### src/rtl/defuse_game_core.sv
// rtl/defuse_game_core.sv - bomb-defuse puzzle engine: LFSR puzzle draw, answer judge, stage/strike/timer tracking
// Screens and main symbol are sliced from the LFSR value present in LOAD.
module defuse_game_core #(
    parameter int          NUM_SCREENS = 4,
    parameter int          SYM_W       = 2,
    parameter int          STAGES      = 3,
    parameter int          MAX_STRIKES = 3,
    parameter int          TIME_W      = 8,
    parameter int          TIME_INIT   = 60,
    parameter logic [15:0] SEED        = 16'hACE1
) (
    input  logic                         CLK,
    input  logic                         RST,
    input  logic                         tick,
    input  logic                         start_btn,
    input  logic                         set_btn,
    input  logic [NUM_SCREENS-1:0]       switch_pos,
    output logic [NUM_SCREENS*SYM_W-1:0] screens,
    output logic [SYM_W-1:0]             main_display,
    output logic [1:0]                   checklight,
    output logic [3:0]                   stage,
    output logic [2:0]                   strikes,
    output logic [TIME_W-1:0]            time_left,
    output logic                         defused,
    output logic                         exploded
);

    localparam int          IDX_W    = $clog2(NUM_SCREENS);
    localparam logic [15:0] SEED_EFF = (SEED == 16'h0000) ? 16'h0001 : SEED;

    typedef enum logic [2:0] {S_IDLE, S_LOAD, S_WAIT, S_DEFUSED, S_EXPLODED} state_t;

    state_t                         r_state;
    state_t                         w_state_nxt;
    logic [15:0]                    r_lfsr;
    logic [15:0]                    w_lfsr_nxt;
    logic [NUM_SCREENS*SYM_W-1:0]   r_screens;
    logic [SYM_W-1:0]               r_main;
    logic [1:0]                     r_check;
    logic [3:0]                     r_stage;
    logic [2:0]                     r_strikes;
    logic [TIME_W-1:0]              r_time;

    logic [IDX_W-1:0]               w_idx;
    logic                           w_found;
    logic [NUM_SCREENS-1:0]         w_expect;
    logic                           w_correct;
    logic                           w_start;
    logic                           w_set;
    logic                           w_tick;
    logic                           w_time_zero;
    logic [3:0]                     w_stage_nxt;
    logic [2:0]                     w_strikes_nxt;

    // Galois form of x^16+x^14+x^13+x^11+1
    assign w_lfsr_nxt = r_lfsr[0] ? ((r_lfsr >> 1) ^ 16'hB400) : (r_lfsr >> 1);

    always_comb begin
        w_idx   = IDX_W'(NUM_SCREENS - 1);
        w_found = 1'b0;
        for (int i = 0; i < NUM_SCREENS; i++) begin
            if (!w_found && (r_screens[i*SYM_W +: SYM_W] == r_main)) begin
                w_idx   = IDX_W'(i);
                w_found = 1'b1;
            end
        end
    end

    assign w_expect      = NUM_SCREENS'(1) << w_idx;
    assign w_correct     = (switch_pos == w_expect);
    assign w_start       = start_btn && ((r_state == S_IDLE) || (r_state == S_DEFUSED) ||
                                         (r_state == S_EXPLODED));
    assign w_set         = set_btn && (r_state == S_WAIT);
    assign w_tick        = tick && ((r_state == S_LOAD) || (r_state == S_WAIT)) &&
                           (r_time != '0);
    assign w_time_zero   = w_tick && (r_time == TIME_W'(1));
    assign w_stage_nxt   = r_stage + 4'd1;
    assign w_strikes_nxt = r_strikes + 3'd1;

    always_ff @(posedge CLK or negedge RST) begin
        if (!RST) begin
            r_state <= S_IDLE;
        end else begin
            r_state <= w_state_nxt;
        end
    end

    always_comb begin
        w_state_nxt = r_state;
        case (r_state)
            S_IDLE, S_DEFUSED, S_EXPLODED: begin
                if (start_btn) w_state_nxt = S_LOAD;
            end
            S_LOAD: begin
                w_state_nxt = w_time_zero ? S_EXPLODED : S_WAIT;
            end
            S_WAIT: begin
                // A winning final answer beats a timer expiring on the same edge
                if (w_set && w_correct && (w_stage_nxt == 4'(STAGES)))
                    w_state_nxt = S_DEFUSED;
                else if (w_time_zero)
                    w_state_nxt = S_EXPLODED;
                else if (w_set && !w_correct && (w_strikes_nxt == 3'(MAX_STRIKES)))
                    w_state_nxt = S_EXPLODED;
                else if (w_set && w_correct)
                    w_state_nxt = S_LOAD;
            end
            default: w_state_nxt = S_IDLE;
        endcase
    end

    always_comb begin
        defused  = 1'b0;
        exploded = 1'b0;
        case (r_state)
            S_DEFUSED:  defused  = 1'b1;
            S_EXPLODED: exploded = 1'b1;
            default: ;
        endcase
    end

    always_ff @(posedge CLK or negedge RST) begin
        if (!RST) begin
            r_lfsr    <= SEED_EFF;
            r_screens <= '0;
            r_main    <= '0;
            r_check   <= 2'b00;
            r_stage   <= 4'd0;
            r_strikes <= 3'd0;
            r_time    <= '0;
        end else begin
            r_lfsr <= w_lfsr_nxt;
            if (w_start) begin
                r_check   <= 2'b00;
                r_stage   <= 4'd0;
                r_strikes <= 3'd0;
                r_time    <= TIME_W'(TIME_INIT);
            end
            if (r_state == S_LOAD) begin
                r_screens <= r_lfsr[NUM_SCREENS*SYM_W-1:0];
                r_main    <= r_lfsr[NUM_SCREENS*SYM_W +: SYM_W];
            end
            if (w_set) begin
                if (w_correct) begin
                    r_stage <= w_stage_nxt;
                    r_check <= 2'b01;
                end else begin
                    r_strikes <= w_strikes_nxt;
                    r_check   <= 2'b10;
                end
            end
            if (w_tick) r_time <= r_time - TIME_W'(1);
        end
    end

    assign screens      = r_screens;
    assign main_display = r_main;
    assign checklight   = r_check;
    assign stage        = r_stage;
    assign strikes      = r_strikes;
    assign time_left    = r_time;

endmodule

### config.mk
export PLATFORM = ihp-sg13g2
export DESIGN_NAME = defuse_game_core
export DESIGN_NICKNAME = d
export VERILOG_FILES = /design/src/rtl/defuse_game_core.sv
export SDC_FILE = /design/constraint.sdc
export NUM_CORES = 1
export LEC_CHECK = 0
export BUFFER_PORTS_ARGS = -buffer_cell sg13g2_buf_2
export CAP_MARGIN = 20
export CORE_ASPECT_RATIO = 1.25
export CORE_MARGIN = 20
export CORE_UTILIZATION = 40
export CTS_BUF_LIST = sg13g2_buf_8
export DETAILED_ROUTE_END_ITERATION = 6
export PLACE_DENSITY = 0.62
export SKIP_LAST_GASP = 1
export SLEW_MARGIN = 20
export SYNTH_ARGS = -nofsm -noshare
export SYNTH_HDL_FRONTEND = slang
export SYNTH_SLANG_ARGS = --single-unit
### constraint.sdc
create_clock -name CLK -period 1.5 [get_ports CLK]
set_clock_uncertainty 0.2 [all_clocks]
set_input_delay 0.3 -clock CLK [delete_from_list [all_inputs] [get_ports CLK]]
set_output_delay 0.3 -clock CLK [all_outputs]
set_load 0.03 [all_outputs]
# Yosys cells after proc, flatten, opt, wreduce, memory -nomap -nowiden
# Index checks and enable logic that the tools add are counted.
[op_classes] multipliers=0 reduce_logical=25 n_eq_ne=14 bitwise=1 n_addsub=3 shifts=1 div_mod_pow=0 n_mux=28 magnitude_cmp=0
[op_table] cell="2-to-1 mux 3 bit" n=9
[op_table] cell="2-to-1 mux 16 bit" n=1
[op_table] cell="2-to-1 mux 8 bit" n=2
[op_table] cell="2-to-1 mux 2 bit" n=7
[op_table] cell="logical AND 1 bit" n=12
[op_table] cell="2-to-1 mux 4 bit" n=3
[op_table] cell="== test 3 x 2 -> 1 bit, second input constant" n=3
[op_table] cell="one-hot mux 3 bit (3 select lines)" n=1
[op_table] cell="== test 2 bit" n=4
[op_table] cell="== test 8 x 1 -> 1 bit, second input constant" n=1
[op_table] cell="nonzero test 8 bit" n=1
[op_table] cell="subtractor 8 x 1 -> 8 bit, second input constant" n=1
[op_table] cell="2-to-1 mux 1 bit" n=5
[op_table] cell="inequality test 5 x 2 -> 1 bit, second input constant" n=1
[op_table] cell="adder 4 x 1 -> 4 bit, second input constant" n=1
[op_table] cell="== test 4 x 2 -> 1 bit, second input constant" n=1
[op_table] cell="== test 4 bit" n=1
[op_table] cell="logical NOT 1 bit" n=4
[op_table] cell="NOT 3 -> 4 bit" n=1
[op_table] cell="nonzero test 2 bit" n=2
[op_table] cell="<< shifter 1 x 2 -> 4 bit, first input constant" n=1
[op_table] cell="adder 3 x 1 -> 3 bit, second input constant" n=1
[op_table] cell="== test 3 x 1 -> 1 bit, second input constant" n=1
[op_table] cell="== test 3 bit, second input constant" n=1
[op_table] cell="other kinds (5)" n=7
[word_totals] romBits=0 elab_cells=80 latchBits=0 ff_bits=46 out_inout_bits=29 memories=0 input_bits=9 ramBits=0

# Depth between registers and ports, before layout
# Gate-level depths: netlist of run 1.
[depth] word_depth=20 mapped_depth=7 ltp_nobuf=6

# Worst setup path after synthesis of run 1
# OpenSTA, ideal clock, no wires.
[synth_path] kind="register to register" startpoint="register r_main[0] (netlist: main_display[0])" endpoint="register r_stage[3] (netlist: stage[3])" stages_incl_launch_ff=8 period_less_slack_ns=1.648 required_ns=1.178 arrival_time_ns=1.326 setup_slack_ns=-0.148 path_buffers=1 setup_ns=0.122 path_cell_list="dfrbpq_1 xnor2_1 a221oi_1 nand3b_1 and4_1 buf_2 nor4_2 mux2_1"
[synth_via] elab_chain_len=15 elab_cells_between_ends=21 classes_between="eq/ne (5); shift (1); mux (9); reduce/logical (6)"
[synth_lines] item="start, declared" line="38" text="logic [SYM_W-1:0] r_main;"
[synth_lines] item="start signal, assigned" line="141" text="r_main <= r_lfsr[NUM_SCREENS*SYM_W +: SYM_W];"
[synth_lines] item="== test 2 bit" line="62" text="if (!w_found && (r_screens[i*SYM_W +: SYM_W] == r_main)) begin"
[synth_lines] item="2-to-1 mux 1 bit" line="62"
[synth_lines] item="logical NOT 1 bit" line="62"
[synth_lines] item="logical AND 1 bit" line="62"
[synth_lines] item="2-to-1 mux 1 bit" line="62"
[synth_lines] item="logical NOT 1 bit" line="62"
[synth_lines] item="logical AND 1 bit" line="62"
[synth_lines] item="2-to-1 mux 1 bit" line="62"
[synth_lines] item="logical NOT 1 bit" line="62"
[synth_lines] item="logical AND 1 bit" line="62"
[synth_lines] item="2-to-1 mux 2 bit (*)" line="62"
[synth_lines] item="<< shifter 1 x 2 -> 4 bit (*)" line="69" text="assign w_expect = NUM_SCREENS'(1) << w_idx;"
[synth_lines] item="== test 4 bit (*)" line="70" text="assign w_correct = (switch_pos == w_expect);"
[synth_lines] item="2-to-1 mux 4 bit (*)" line="144" text="if (w_correct) begin"
[synth_lines] item="2-to-1 mux 4 bit (*)" line="143" text="if (w_set) begin"
[synth_lines] item="end signal, assigned" line="145" text="r_stage <= w_stage_nxt;"
[synth_lines] item="end, declared" line="40" text="logic [3:0] r_stage;"
# Mark *: on every way between the ends. The rest lies on a longest branch, timed or not.
# A chain may end at the register's enable or synchronous reset.

# Final worst setup path of run 1
[layout_path] startpoint="register r_main[1] (netlist: main_display[1])" endpoint="register r_state[0]"
[layout_via] elab_chain_len=20 elab_cells_between_ends=30 classes_between="eq/ne (6); shift (1); mux (11); reduce/logical (12)"
[layout_lines] item="== test 2 bit" line="62"
[layout_lines] item="2-to-1 mux 1 bit" line="62"
[layout_lines] item="logical NOT 1 bit" line="62"
[layout_lines] item="logical AND 1 bit" line="62"
[layout_lines] item="2-to-1 mux 1 bit" line="62"
[layout_lines] item="logical NOT 1 bit" line="62"
[layout_lines] item="logical AND 1 bit" line="62"
[layout_lines] item="2-to-1 mux 1 bit" line="62"
[layout_lines] item="[3 not listed]"
[layout_lines] item="<< shifter 1 x 2 -> 4 bit (*)" line="69"
[layout_lines] item="== test 4 bit (*)" line="70"
[layout_lines] item="logical NOT 1 bit" line="103" text="else if (w_set && !w_correct && (w_strikes_nxt == 3'(MAX_STRIKES)))"
[layout_lines] item="logical AND 1 bit (2 in a row)" line="103"
[layout_lines] item="2-to-1 mux 3 bit" line="103"
[layout_lines] item="2-to-1 mux 3 bit" line="101" text="else if (w_time_zero)"
[layout_lines] item="2-to-1 mux 3 bit" line="99" text="if (w_set && w_correct && (w_stage_nxt == 4'(STAGES)))"
[layout_lines] item="one-hot mux 3 bit (3 select lines)" line="90" text="case (r_state)"
[layout_lines] item="end signal, assigned" line="84" text="r_state <= w_state_nxt;"
[layout_lines] item="end, declared" line="33" text="state_t r_state;"
# Marked as above.

==> impl_metrics.sql, run 1 <==
INSERT INTO impl_metrics (metric_group, metric, value, unit) VALUES
('hold_path', 'worst_hold_startpoint', 'r_lfsr[6]$_DFF_PN1_', ''),
('timing', 'smallest_hold_slack', '0.00441', 'ns'),
('synth', 'synth.ff_latch_count', '46', ''),
('timing', 'rsz0062_at_grt', 'true', ''),
('synth', 'average_instance_area_after_synthesis', '18.7', 'µm²'),
('placed_design', 'placedInstanceArea', '4470', 'µm²'),
('cts', 'cts.htree.levels', '3', ''),
('setup_path', 'worst_r2r_path_depth', '8', ''),
('layout', 'area_growth_syn_to_layout', '23.7', '%'),
('grt', 'grt_first_pass_wirelength', '10800', 'µm'),
('floorplanning', 'dieArea', '19200', 'µm²'),
('cts', 'number_of_buffers_created_by_cts', '9', ''),
('setup_path', 'worst_path_maximum_fanout', '5', ''),
('timing', 'setup_slack', '-0.0288', 'ns'),
('grt', 'globalRoutemetal3Util', '8.20', '%'),
('timing', 'timing.fmax', '654', 'MHz'),
('cts', 'ctsLongestPathBuffers', '2', ''),
('drt', 'wire_per_inst', '23.4', 'µm'),
('floorplanning', 'core_area', '9300', 'µm²'),
('timing', 'fanout_violations', '0', ''),
('drt', 'routed_via_density', '5.79', ''),
('placed_design', 'placedCellCount', '271', ''),
('synth', 'ys_top_cells_by_count', '46 x sg13g2_dfrbpq_1, 21 x sg13g2_nor2_1, 17 x sg13g2_inv_1', ''),
('synth', 'synth_largest_type_area_fraction', '58.1', '%'),
('synth', 'syn-cell-area', '3880', 'µm²'),
('floorplanning', 'die_width', '128', 'µm'),
('setup_path', 'cp-start-kind', 'register', ''),
('hold_path', 'hp-class', 'register to register', ''),
('pwr', 'clkPwrFrac', '17.2', '%'),
('synth', 'synth_most_common_cell', 'sg13g2_dfrbpq_1', ''),
('timing', 'final_hold_viol_count', '0', ''),
('placed_design', 'gp_routability_congestion', '0.493', ''),
('timing', 'post-route-min-period', '1.53', 'ns'),
('grt', 'largest_net_degree_at_the_start_of_global_routing', '9', ''),
('placed_design', 'post-dp-hpwl', '5340', 'µm'),
('floorplanning', 'rows', '28', ''),
('floorplanning', 'design.portCount', '38', ''),
('pwr', 'netSwitchingFraction', '30.1', '%'),
('cts', 'cts_root_buf', 'sg13g2_buf_8', ''),
('synth', 'synthesis.instances', '207', ''),
('grt', 'global_route.usage.metal4', '0', '%'),
('outcome', 'violations_in_the_final_reports', 'negative setup slack', ''),
('drt', 'detail-route-antenna-nets', '0', ''),
('synth', 'synth_seq_area_share', '58.1', '%'),
('cts', 'clock_sinks', '46', ''),
('setup_path', 'crit_path_end_kind', 'register', ''),
('job', 'drv_cap', '0', ''),
('grt', 'grt_antenna_before_repair', '0', ''),
('layout', 'finish.instance_area', '4790', 'µm²'),
('setup_path', 'worst-endpoint-required', '1.36', 'ns'),
('cts', 'clk_transition_reported_paths', '0.03', 'ns'),
('layout', 'final_layout_size_suffix_gt1_share', '22.3', '%'),
('drt', 'via_count', '1684', ''),
('timing', 'worstMarginPinSlew', '0.239', 'ns'),
('synth', 'yosys_most_used_dff', 'sg13g2_dfrbpq_1', ''),
('setup_path', 'crit_start', 'main_display[1]$_DFFE_PN0P_', ''),
('pwr', 'p_seq_share', '47.7', '%'),
('floorplanning', 'floorplan.initialDensity', '41.7', '%'),
('synth', 'synthDistinctLibCells', '31', ''),
('grt', 'overflow', '0', ''),
('layout', 'final_nets', '295', ''),
('timing', 'period_share', '102', '%'),
('pwr', 'pwr-share-comb', '35.1', '%'),
('outcome', 'run_status', 'complete, but fails checks', ''),
('synth', 'yosys.area.top_type', 'sg13g2_dfrbpq_1', ''),
('timing', 'finalSetupViolations', '5', ''),
('pwr', 'power_switching', '1.36', 'mW'),
('layout', 'layout.filler_cells', '530', ''),
('setup_path', 'timing.rr.start', 'main_display[1]$_DFFE_PN0P_', ''),
('floorplanning', 'tap_cells', '0', ''),
('pwr', 'design_power_total', '4.53', 'mW');
## logic make-up after synthesis
family / count (synthesis) / synth area share [%]
multiplexers: 12 / 5.66
flip-flops: 46 / 58.1
XOR/XNOR: 16 / 5.99
AND/OR/NAND/NOR: 80 / 18.5
AO/OA/AOI/OAI: 31 / 8.24
buffers and inverters: 22 / 3.42
## area by class of cell
| cell class | count | area [µm²] | share of cell area [%] |
|---|---|---|---|
| Inverter | 18 | 111 | 2.31 |
| Clock inverter | 7 | 38.1 | 0.795 |
| Sequential cell | 46 | 2260 | 47.2 |
| Clock buffer | 9 | 212 | 4.43 |
| Timing Repair Buffer | 72 | 660 | 13.8 |
| Multi-Input combinational cell | 139 | 1510 | 31.5 |
## final timing paths
check                                           end  slack, ns
setup / recovery             r_state[0]$_DFFE_PN0P_      -0.03
min in group asynchronous       r_lfsr[9]$_DFF_PN0_       0.20
max in group asynchronous  time_left[6]$_DFFE_PN0P_       0.60
setup reg to reg             r_state[0]$_DFFE_PN0P_      -0.03
hold / removal                  r_lfsr[5]$_DFF_PN1_      0.004
hold reg to reg                 r_lfsr[5]$_DFF_PN1_      0.004
## placed cells by master, fill, tap and decap left out, types with 11 or more instances in the layout
cell type,n
sg13g2_dfrbpq_1,42
sg13g2_buf_2,40
sg13g2_buf_1,28
sg13g2_inv_1,24
sg13g2_nor2_1,20
sg13g2_nand2_1,16
sg13g2_o21ai_1,13
sg13g2_buf_8,13
sg13g2_mux2_1,11
## registers in the layout (all words and copies together) (netlist names)
| signal | count |
|---|---|
| stage | 4 |
| main_display | 2 |
| strikes | 3 |
| r_lfsr | 16 |
| screens | 8 |
| checklight | 2 |
| time_left | 8 |
| r_state | 3 |
## metrics by stage
| stage | TNS, ns | utilization, % | setup WS (ns) |
|---|---|---|---|
| after detailed placement | -0.0173 | 48.1 | -0.0102 |
| after global placement | 0 | 48.1 | 0.0198 |
| after floorplan | -0.114 | - | -0.0493 |
| after global routing | -0.789 | 51.6 | -0.116 |
| after CTS | 0 | 50.9 | 0.00326 |
| final | -0.0880 | 51.6 | -0.0288 |
## metal layers
layer / wire length, µm / part of all wire (%) / vias to the layer above
Metal1: - / - / 904
Metal2: 3710 / 54 / 758
Metal5: 0 / 0 / -
Metal3: 3000 / 44 / 22
Metal4: 97 / 1.4 / 0
## power groups by stage
stage          Sequential (mW)  Combinational [mW]  Clock, mW
3_3_place_gp              2.17                1.52          0
5_1_grt                   2.19                1.74      0.848
3_5_place_dp              2.17                1.53          0
6_report                  2.16                1.59      0.776
4_1_cts                   2.16                1.54      0.797
2_1_floorplan             2.36               0.791          0
## what timing repair did
action                                  4_1_cts  5_1_grt
setup buffers                                 1        3
hold buffers                                  0        0
endpoints found under the setup margin        5       15
pin swaps                                     4        8
gates resized for setup                       1        8
## worst max-delay path, stage by stage (launching register included)
cell and delay (ns):
sg13g2_dfrbpq_2 0.20, sg13g2_buf_1 0.09, sg13g2_xnor2_1 0.10, sg13g2_a22oi_1 0.11
sg13g2_nand4_1 0.19, sg13g2_and4_2 0.18, sg13g2_buf_1 0.08, sg13g2_o21ai_1 0.12
sg13g2_and4_1 0.16
Power figures use the tool's default switching activity.
==> run 2: changes to the inputs <==
==> constraint.sdc (replaced) <==
create_clock -name CLK -period 1.5 [get_ports CLK]
set_clock_uncertainty 0.2 [all_clocks]
set_input_delay 0 -clock CLK [delete_from_list [all_inputs] [get_ports CLK]]
set_output_delay 0 -clock CLK [all_outputs]
set_load 0.03 [all_outputs]
==> run 2 against run 1 <==
  * The run now ends clean
  * Critical path type unchanged
  * Fmax is 3.6% higher
  * Critical path depth stayed put
  * Clock-buffer cell count stayed put
  * Largest power group unchanged
  * Highest routed layer unchanged
  * Final cell count is 0.69% higher
  * Die area stayed put
  * Power is 0.29% lower
  * Flip-flop and latch count stayed put
  * Routed wire length is 1.9% higher
  * Critical endpoint is now strikes[0]$_DFF_PN0_
  * Non-clock buffer count is 2 higher
==> impl_metrics.sql, run 2 (synthesis gave the netlist of run 1 again) <==
INSERT INTO impl_metrics (metric_group, metric, value, unit) VALUES
('outcome', 'run_status', 'finished, final reports clean', ''),
('timing', 'final_max_slew_viol_count', '0', ''),
('cts', 'number_of_buffers_created_by_cts', '9', ''),
('setup_path', 'cp-start-kind', 'register', ''),
('placed_design', 'gp_routability_congestion', '0.490', ''),
('setup_path', 'worst-endpoint-required', '1.36', 'ns'),
('layout', 'final_layout_size_suffix_gt1_share', '21.2', '%'),
('cts', 'ctsLongestPathBuffers', '2', ''),
('timing', 'timing.fmax', '678', 'MHz'),
('cts', 'cts_root_buf', 'sg13g2_buf_8', ''),
('floorplanning', 'tap_cells', '0', ''),
('setup_path', 'combined_buffer_and_inverter_count_along_the_critical_path', '2', ''),
('cts', 'worst_skew_pair.late_latency', '0.18', 'ns'),
('grt', 'grt_antenna_before_repair', '0', ''),
('layout', 'finalCoreUtilization', '51.6', '%'),
('floorplanning', 'core_area', '9300', 'µm²'),
('pwr', 'pwr-share-comb', '34.8', '%'),
('cts', 'cts_tree', 'done', ''),
('layout', 'largest_register_ff_count', '16', ''),
('pwr', 'netSwitchingFraction', '30.2', '%'),
('floorplanning', 'die_height', '150', 'µm'),
('timing', 'relSlewSlack', '91.0', '%'),
('drt', 'drt_pre_antenna_iters', '4', ''),
('drt', 'drt_iter0_drc', '41', ''),
('floorplanning', 'dieArea', '19200', 'µm²'),
('layout', 'area_growth_syn_to_layout', '23.7', '%'),
('timing', 'rsz0062_at_grt', 'true', ''),
('floorplanning', 'design.portCount', '38', ''),
('grt', 'overflow', '0', ''),
('setup_path', 'cp.arrival', '1.33', 'ns'),
('pwr', 'p_seq_share', '47.9', '%'),
('setup_path', 'worst-setup-path-type', 'register to register', ''),
('layout', 'layout.filler_cells', '532', ''),
('timing', 'fanout_violations', '0', ''),
('drt', 'detail-route-antenna-nets', '0', ''),
('pwr', 'power_switching', '1.36', 'mW'),
('drt', 'wire_per_inst', '23.7', 'µm'),
('grt', 'globalRouteTotalUtil', '5.21', '%'),
('pwr', 'design_power_total', '4.51', 'mW'),
('drt', 'dr_wl_metal3', '3000', 'µm'),
('drt', 'routed_via_density', '5.63', ''),
('drt', 'wirelength', '6940', 'µm'),
('setup_path', 'timing.critical_path.max_delay_family', 'simple AND/OR/NAND/NOR gates', ''),
('grt', 'grt_first_pass_wirelength', '10800', 'µm'),
('pwr', 'power.density_cell_area', '941', 'nW/µm²'),
('layout', 'finish.instance_area', '4800', 'µm²'),
('hold_path', 'hp-class', 'register to register', ''),
('floorplanning', 'rows', '28', ''),
('setup_path', 'worst_path_maximum_fanout', '6', ''),
('timing', 'finalSetupViolations', '0', ''),
('timing', 'period_share', '98.3', '%'),
('timing', 'worstMarginPinSlew', '0.225', 'ns'),
('setup_path', 'critical_path.max_stage_delay', '0.23', 'ns'),
('layout', 'mostFrequentLayoutCell', 'sg13g2_dfrbpq_1', ''),
('setup_path', 'r2r_setup_slack', '0.02', 'ns'),
('pwr', 'max-vdd-ir-drop', '10.7', 'mV'),
('layout', 'diodes', '0', ''),
('drt', 'route.detailed.drc', '0', ''),
('job', 'drv_cap', '0', ''),
('timing', 'post-route-min-period', '1.48', 'ns'),
('setup_path', 'cp_cell_sequence', 'buf_1, xor2_1, nor2_1, nand3b_1, and4_2, buf_4, o21ai_1, mux2_1', ''),
('grt', 'vias_in_the_first_global_route', '1740', ''),
('pwr', 'clkPwrFrac', '17.4', '%'),
('placed_design', 'placedInstanceArea', '4440', 'µm²'),
('layout', 'registers.top_by_ff_count', 'r_lfsr', ''),
('placed_design', 'post-dp-hpwl', '5340', 'µm'),
('floorplanning', 'die_width', '128', 'µm'),
('drt', 'route.layer.metal2.wl', '3910', 'µm'),
('placed_design', 'io_buffers', '37', ''),
('grt', 'largest_net_degree_at_the_start_of_global_routing', '9', ''),
('cts', 'cts.htree.levels', '3', ''),
('drt', 'wl_metal4', '30', 'µm'),
('cts', 'clock_sinks', '46', ''),
('pwr', 'power.internal', '3.15', 'mW'),
('setup_path', 'crit_path_end_kind', 'register', ''),
('floorplanning', 'floorplan.initialDensity', '41.7', '%'),
('timing', 'final_hold_viol_count', '0', ''),
('cts', 'clk_transition_reported_paths', '0.03', 'ns'),
('pwr', 'total_leakage_power', '307', 'nW'),
('drt', 'via_count', '1650', ''),
('layout', 'layout.cells.most_common_list', '42 x sg13g2_dfrbpq_1, 39 x sg13g2_buf_2, 29 x sg13g2_buf_1, 24 x sg13g2_inv_1, 21 x sg13g2_nor2_1', ''),
('setup_path', 'cp_slowest_cell', 'sg13g2_and4_2', ''),
('layout', 'final_nets', '297', '');
==> run 2: layer usage <==
layer | GRT usage (%) | share of wire, % | up-vias
Metal5 | 0 | 0 | -
Metal4 | 0 | 0.43 | 0
Metal3 | 8.11 | 43 | 2
Metal2 | 13.3 | 56 | 744
Metal1 | - | - | 904
==> run 2: power groups by stage <==
stage	combinational, mW	sequential [mW]	clock (mW)
2_1_floorplan	0.791	2.36	0
3_3_place_gp	1.51	2.17	0
3_5_place_dp	1.53	2.18	0
4_1_cts	1.55	2.16	0.805
5_1_grt	1.72	2.19	0.853
6_report	1.57	2.16	0.783
==> run 2: final timing paths <==
| kind | cells after the start | to | startpoint |
|---|---|---|---|
| setup reg to reg | 8 | strikes[0]$_DFF_PN0_ | main_display[1]$_DFFE_PN0P_ |
| max in group asynchronous | 4 | r_lfsr[10]$_DFF_PN1_ | RST |
| hold / removal | 0 | r_lfsr[8]$_DFF_PN0_ | r_lfsr[9]$_DFF_PN0_ |
| min in group asynchronous | 2 | checklight[0]$_DFFE_PN0P_ | RST |
| setup / recovery | 8 | strikes[0]$_DFF_PN0_ | main_display[1]$_DFFE_PN0P_ |
| hold reg to reg | 0 | r_lfsr[8]$_DFF_PN0_ | r_lfsr[9]$_DFF_PN0_ |
==> run 2: through the flow <==
stage	setup slack, ns	std cells	hold slack, ns	TNS [ns]
finish	0.0250	293	0.00506	0
floorplan	-0.0493	207	-0.103	-0.114
global route	-0.0617	293	0.00776	-0.584
detailed placement	-0.00144	269	-0.00103	-0.00144
CTS	0.00957	290	0.00624	0
global placement	0.0259	269	-0.00407	0
==> run 2: final cells by class <==
type	count	area (µm²)	area share, %
Sequential cell	46	2260	47.1
Multi-Input combinational cell	139	1510	31.5
Timing Repair Buffer	74	675	14.1
Clock buffer	9	212	4.43
Inverter	18	99.8	2.08
Clock inverter	7	38.1	0.795
==> run 2: repair_timing <==
item                       CTS  global route
hold buffers                 3             0
hold endpoints to repair    14             0
setup buffers                2             3
cloned                       0             0
pin swaps                    4            10
gates resized for setup      1             3
setup endpoints to repair    2            13
==> run 3: changes to the inputs <==
- CORE_UTILIZATION: 40 -> 30
- PLACE_DENSITY: 0.62 -> 0.46
- RECOVER_POWER: default -> 25
- clock period: 1.5 -> 1.6 ns (I/O delays scaled with it)
==> run 3 against run 2 <==
  * Setup slack better by 0.030 ns
  * Fmax is 4.5% lower
  * Sequential share of layout area rose by 0.32 points
  * Critical path depth stayed put
  * Register-to-register slack improved by 0.03 ns
  * Die area increased by 23%
  * Clock power shrank 9.5%
  * Final cell count down 0.34%
  * Largest power group unchanged
  * Highest routed layer unchanged
==> impl_metrics.sql, run 3 (synthesis gave the netlist of run 1 again) <==
INSERT INTO impl_metrics (metric_group, metric, value, unit) VALUES
('layout', 'layout.cells.most_common_list', '43 x sg13g2_dfrbpq_1, 39 x sg13g2_buf_1, 34 x sg13g2_buf_2, 20 x sg13g2_nor2_1, 19 x sg13g2_inv_1', ''),
('cts', 'ctsLongestPathBuffers', '2', ''),
('grt', 'vias_in_the_first_global_route', '1772', ''),
('cts', 'cts_root_buf', 'sg13g2_buf_8', ''),
('drt', 'wire_per_inst', '25.1', 'µm'),
('pwr', 'power.density_cell_area', '881', 'nW/µm²'),
('grt', 'grt_antenna_before_repair', '0', ''),
('grt', 'globalRouteTotalUtil', '4.45', '%'),
('drt', 'via_count', '1667', ''),
('pwr', 'total_leakage_power', '487', 'nW'),
('cts', 'number_of_buffers_created_by_cts', '9', ''),
('floorplanning', 'core_area', '12300', 'µm²'),
('setup_path', 'timing.rr.start', 'main_display[1]$_DFFE_PN0P_', ''),
('setup_path', 'critPathCapture', 'r_state[0]$_DFFE_PN0P_', ''),
('setup_path', 'combined_buffer_and_inverter_count_along_the_critical_path', '2', ''),
('cts', 'clock_sinks', '46', ''),
('setup_path', 'cp.depth', '8', ''),
('grt', 'grt_first_pass_wirelength', '11300', 'µm'),
('setup_path', 'cp_slowest_cell', 'sg13g2_dfrbpq_2', ''),
('floorplanning', 'die_height', '167', 'µm'),
('placed_design', 'gp_routability_congestion', '0.485', ''),
('timing', 'timing.setup.tns', '0', 'ns'),
('job', 'drv_cap', '0', ''),
('setup_path', 'worst_path_maximum_fanout', '6', ''),
('layout', 'multiInputGateArea', '1510', 'µm²'),
('layout', 'registers.top_by_ff_count', 'r_lfsr', ''),
('timing', 'relSlewSlack', '91.1', '%'),
('timing', 'post-route-min-period', '1.55', 'ns'),
('timing', 'worstMarginPinSlew', '0.224', 'ns'),
('layout', 'area_growth_syn_to_layout', '22.8', '%'),
('grt', 'overflow', '0', ''),
('layout', 'diodes', '0', ''),
('outcome', 'run_status', 'finished, final reports clean', ''),
('floorplanning', 'rows', '32', ''),
('layout', 'finish.instance_area', '4760', 'µm²'),
('setup_path', 'crit_path_end_kind', 'register', ''),
('hold_path', 'hold_path_depth', '0', ''),
('setup_path', 'r2r_setup_slack', '0.05', 'ns'),
('floorplanning', 'tap_cells', '0', ''),
('setup_path', 'worst_r2r_path_depth', '8', ''),
('floorplanning', 'die_width', '142', 'µm'),
('cts', 'worst_skew_pair.late_latency', '0.17', 'ns'),
('pwr', 'max-vdd-ir-drop', '4.28', 'mV'),
('placed_design', 'io_buffers', '37', ''),
('setup_path', 'worst-setup-path-type', 'register to register', ''),
('drt', 'drt_pre_antenna_iters', '4', ''),
('floorplanning', 'floorplan.initialDensity', '31.6', '%'),
('setup_path', 'cp.arrival', '1.40', 'ns'),
('cts', 'clk_transition_reported_paths', '0.03', 'ns'),
('timing', 'final_hold_viol_count', '0', ''),
('timing', 'finalSetupViolations', '0', ''),
('timing', 'timing.fmax', '647', 'MHz'),
('drt', 'wirelength', '7340', 'µm'),
('drt', 'drt_iter0_drc', '100', ''),
('placed_design', 'post-dp-hpwl', '5620', 'µm'),
('floorplanning', 'dieArea', '23700', 'µm²'),
('layout', 'largest_register_ff_count', '16', ''),
('placed_design', 'placedInstanceArea', '4380', 'µm²'),
('timing', 'smallest_hold_slack', '0.00264', 'ns'),
('layout', 'seq_area', '2260', 'µm²'),
('layout', 'final_nets', '301', ''),
('cts', 'cts_tree', 'done', ''),
('setup_path', 'cp-start-kind', 'register', ''),
('setup_path', 'crit-reg2reg-capture', 'r_state[0]$_DFFE_PN0P_', ''),
('drt', 'route.detailed.drc', '0', ''),
('layout', 'layout.filler_cells', '801', ''),
('drt', 'detail-route-antenna-nets', '0', ''),
('layout', 'mostFrequentLayoutCell', 'sg13g2_dfrbpq_1', ''),
('setup_path', 'timing.critical_path.max_delay_family', 'simple AND/OR/NAND/NOR gates', ''),
('hold_path', 'hp-class', 'register to register', ''),
('drt', 'routed_via_density', '5.71', ''),
('floorplanning', 'design.portCount', '38', ''),
('grt', 'largest_net_degree_at_the_start_of_global_routing', '9', ''),
('cts', 'cts.htree.levels', '3', ''),
('timing', 'rsz0062_at_grt', 'true', ''),
('setup_path', 'cp_cell_sequence', 'xnor2_1, buf_1, a22oi_1, nand4_1, and4_2, buf_4, o21ai_1, and4_1', ''),
('timing', 'period_share', '96.6', '%'),
('timing', 'fanout_violations', '0', ''),
('setup_path', 'worst-endpoint-required', '1.46', 'ns'),
('timing', 'final_max_slew_viol_count', '0', ''),
('setup_path', 'crit_start', 'main_display[1]$_DFFE_PN0P_', ''),
('layout', 'final_layout_size_suffix_gt1_share', '18.5', '%'),
('setup_path', 'critical_path.max_stage_delay', '0.19', 'ns');
## run 3: cell types whose count changed in the layout (fill, tap and decap cells not counted)
cell | previous run | this run
sg13g2_buf_8 | 11 | 9
sg13g2_inv_1 | 24 | 19
sg13g2_buf_2 | 39 | 34
sg13g2_dfrbpq_1 | 42 | 43
sg13g2_nor2_1 | 21 | 20
sg13g2_buf_1 | 29 | 39
sg13g2_nor3_2 | 1 | 0
sg13g2_dlygate4sd3_1 | 3 | 4
sg13g2_nor3_1 | 3 | 4
sg13g2_nor2_2 | 0 | 1
sg13g2_dfrbpq_2 | 4 | 3
## run 3: worst register-to-register path: cells and delay by family, from the launching register on
family          cells  stage delay (ns)
buf+inv             2             0.18
simple gates        3             0.53
xor+xnor            1             0.12
compound gates      2             0.20
flops               1             0.19
## run 3: what timing repair did
item | CTS | global route
pin swaps | 1 | 9
gates resized for setup | 1 | 5
hold buffers | 4 | 0
endpoints found under the hold margin | 14 | 0
setup buffers | 2 | 8
setup endpoints to repair | 11 | 12
## run 3: how the worst min path moves through the flow
stage                         from                   endpoint  slack [ns]
2_1_floorplan                  RST  checklight[0]$_DFFE_PN0P_       -0.10
3_3_place_gp   r_lfsr[4]$_DFF_PN0_        r_lfsr[3]$_DFF_PN0_      -0.001
3_5_place_dp   r_lfsr[6]$_DFF_PN1_        r_lfsr[5]$_DFF_PN1_      -0.005
4_1_cts        r_lfsr[6]$_DFF_PN1_        r_lfsr[5]$_DFF_PN1_       0.004
5_1_grt        r_lfsr[6]$_DFF_PN1_        r_lfsr[5]$_DFF_PN1_        0.01
6_report       r_lfsr[6]$_DFF_PN1_        r_lfsr[5]$_DFF_PN1_       0.003
## run 3: per-layer routing
metal | track usage [%] | vias up | wire length (µm)
Metal4 | 0.136 | 0 | 216
Metal2 | 11.6 | 731 | 4150
Metal1 | - | 909 | -
Metal5 | 0 | - | 0
Metal3 | 6.65 | 27 | 2970
## run 3: final cells by class
class | instances | area share [%]
Inverter | 18 | 2.10
Sequential cell | 46 | 47.5
Clock inverter | 2 | 0.229
Timing Repair Buffer | 78 | 14.1
Clock buffer | 9 | 4.46
Multi-Input combinational cell | 139 | 31.6
## run 3: power by group
part	switching, mW	internal, mW
registers	0.150	1.87
clock network	0.292	0.417
logic	0.834	0.633
total	1.28	2.92
## run 3: stage by stage
step	setup slack, ns	util [%]	total power [mW]	cells
5_1_grt	-0.0210	38.8	4.45	292
6_report	0.0549	38.8	4.19	292
3_5_place_dp	-0.0806	35.8	3.42	267
3_3_place_gp	0.00670	35.8	3.42	267
2_1_floorplan	0.0333	-	2.93	207
4_1_cts	0.0209	38.3	4.18	284
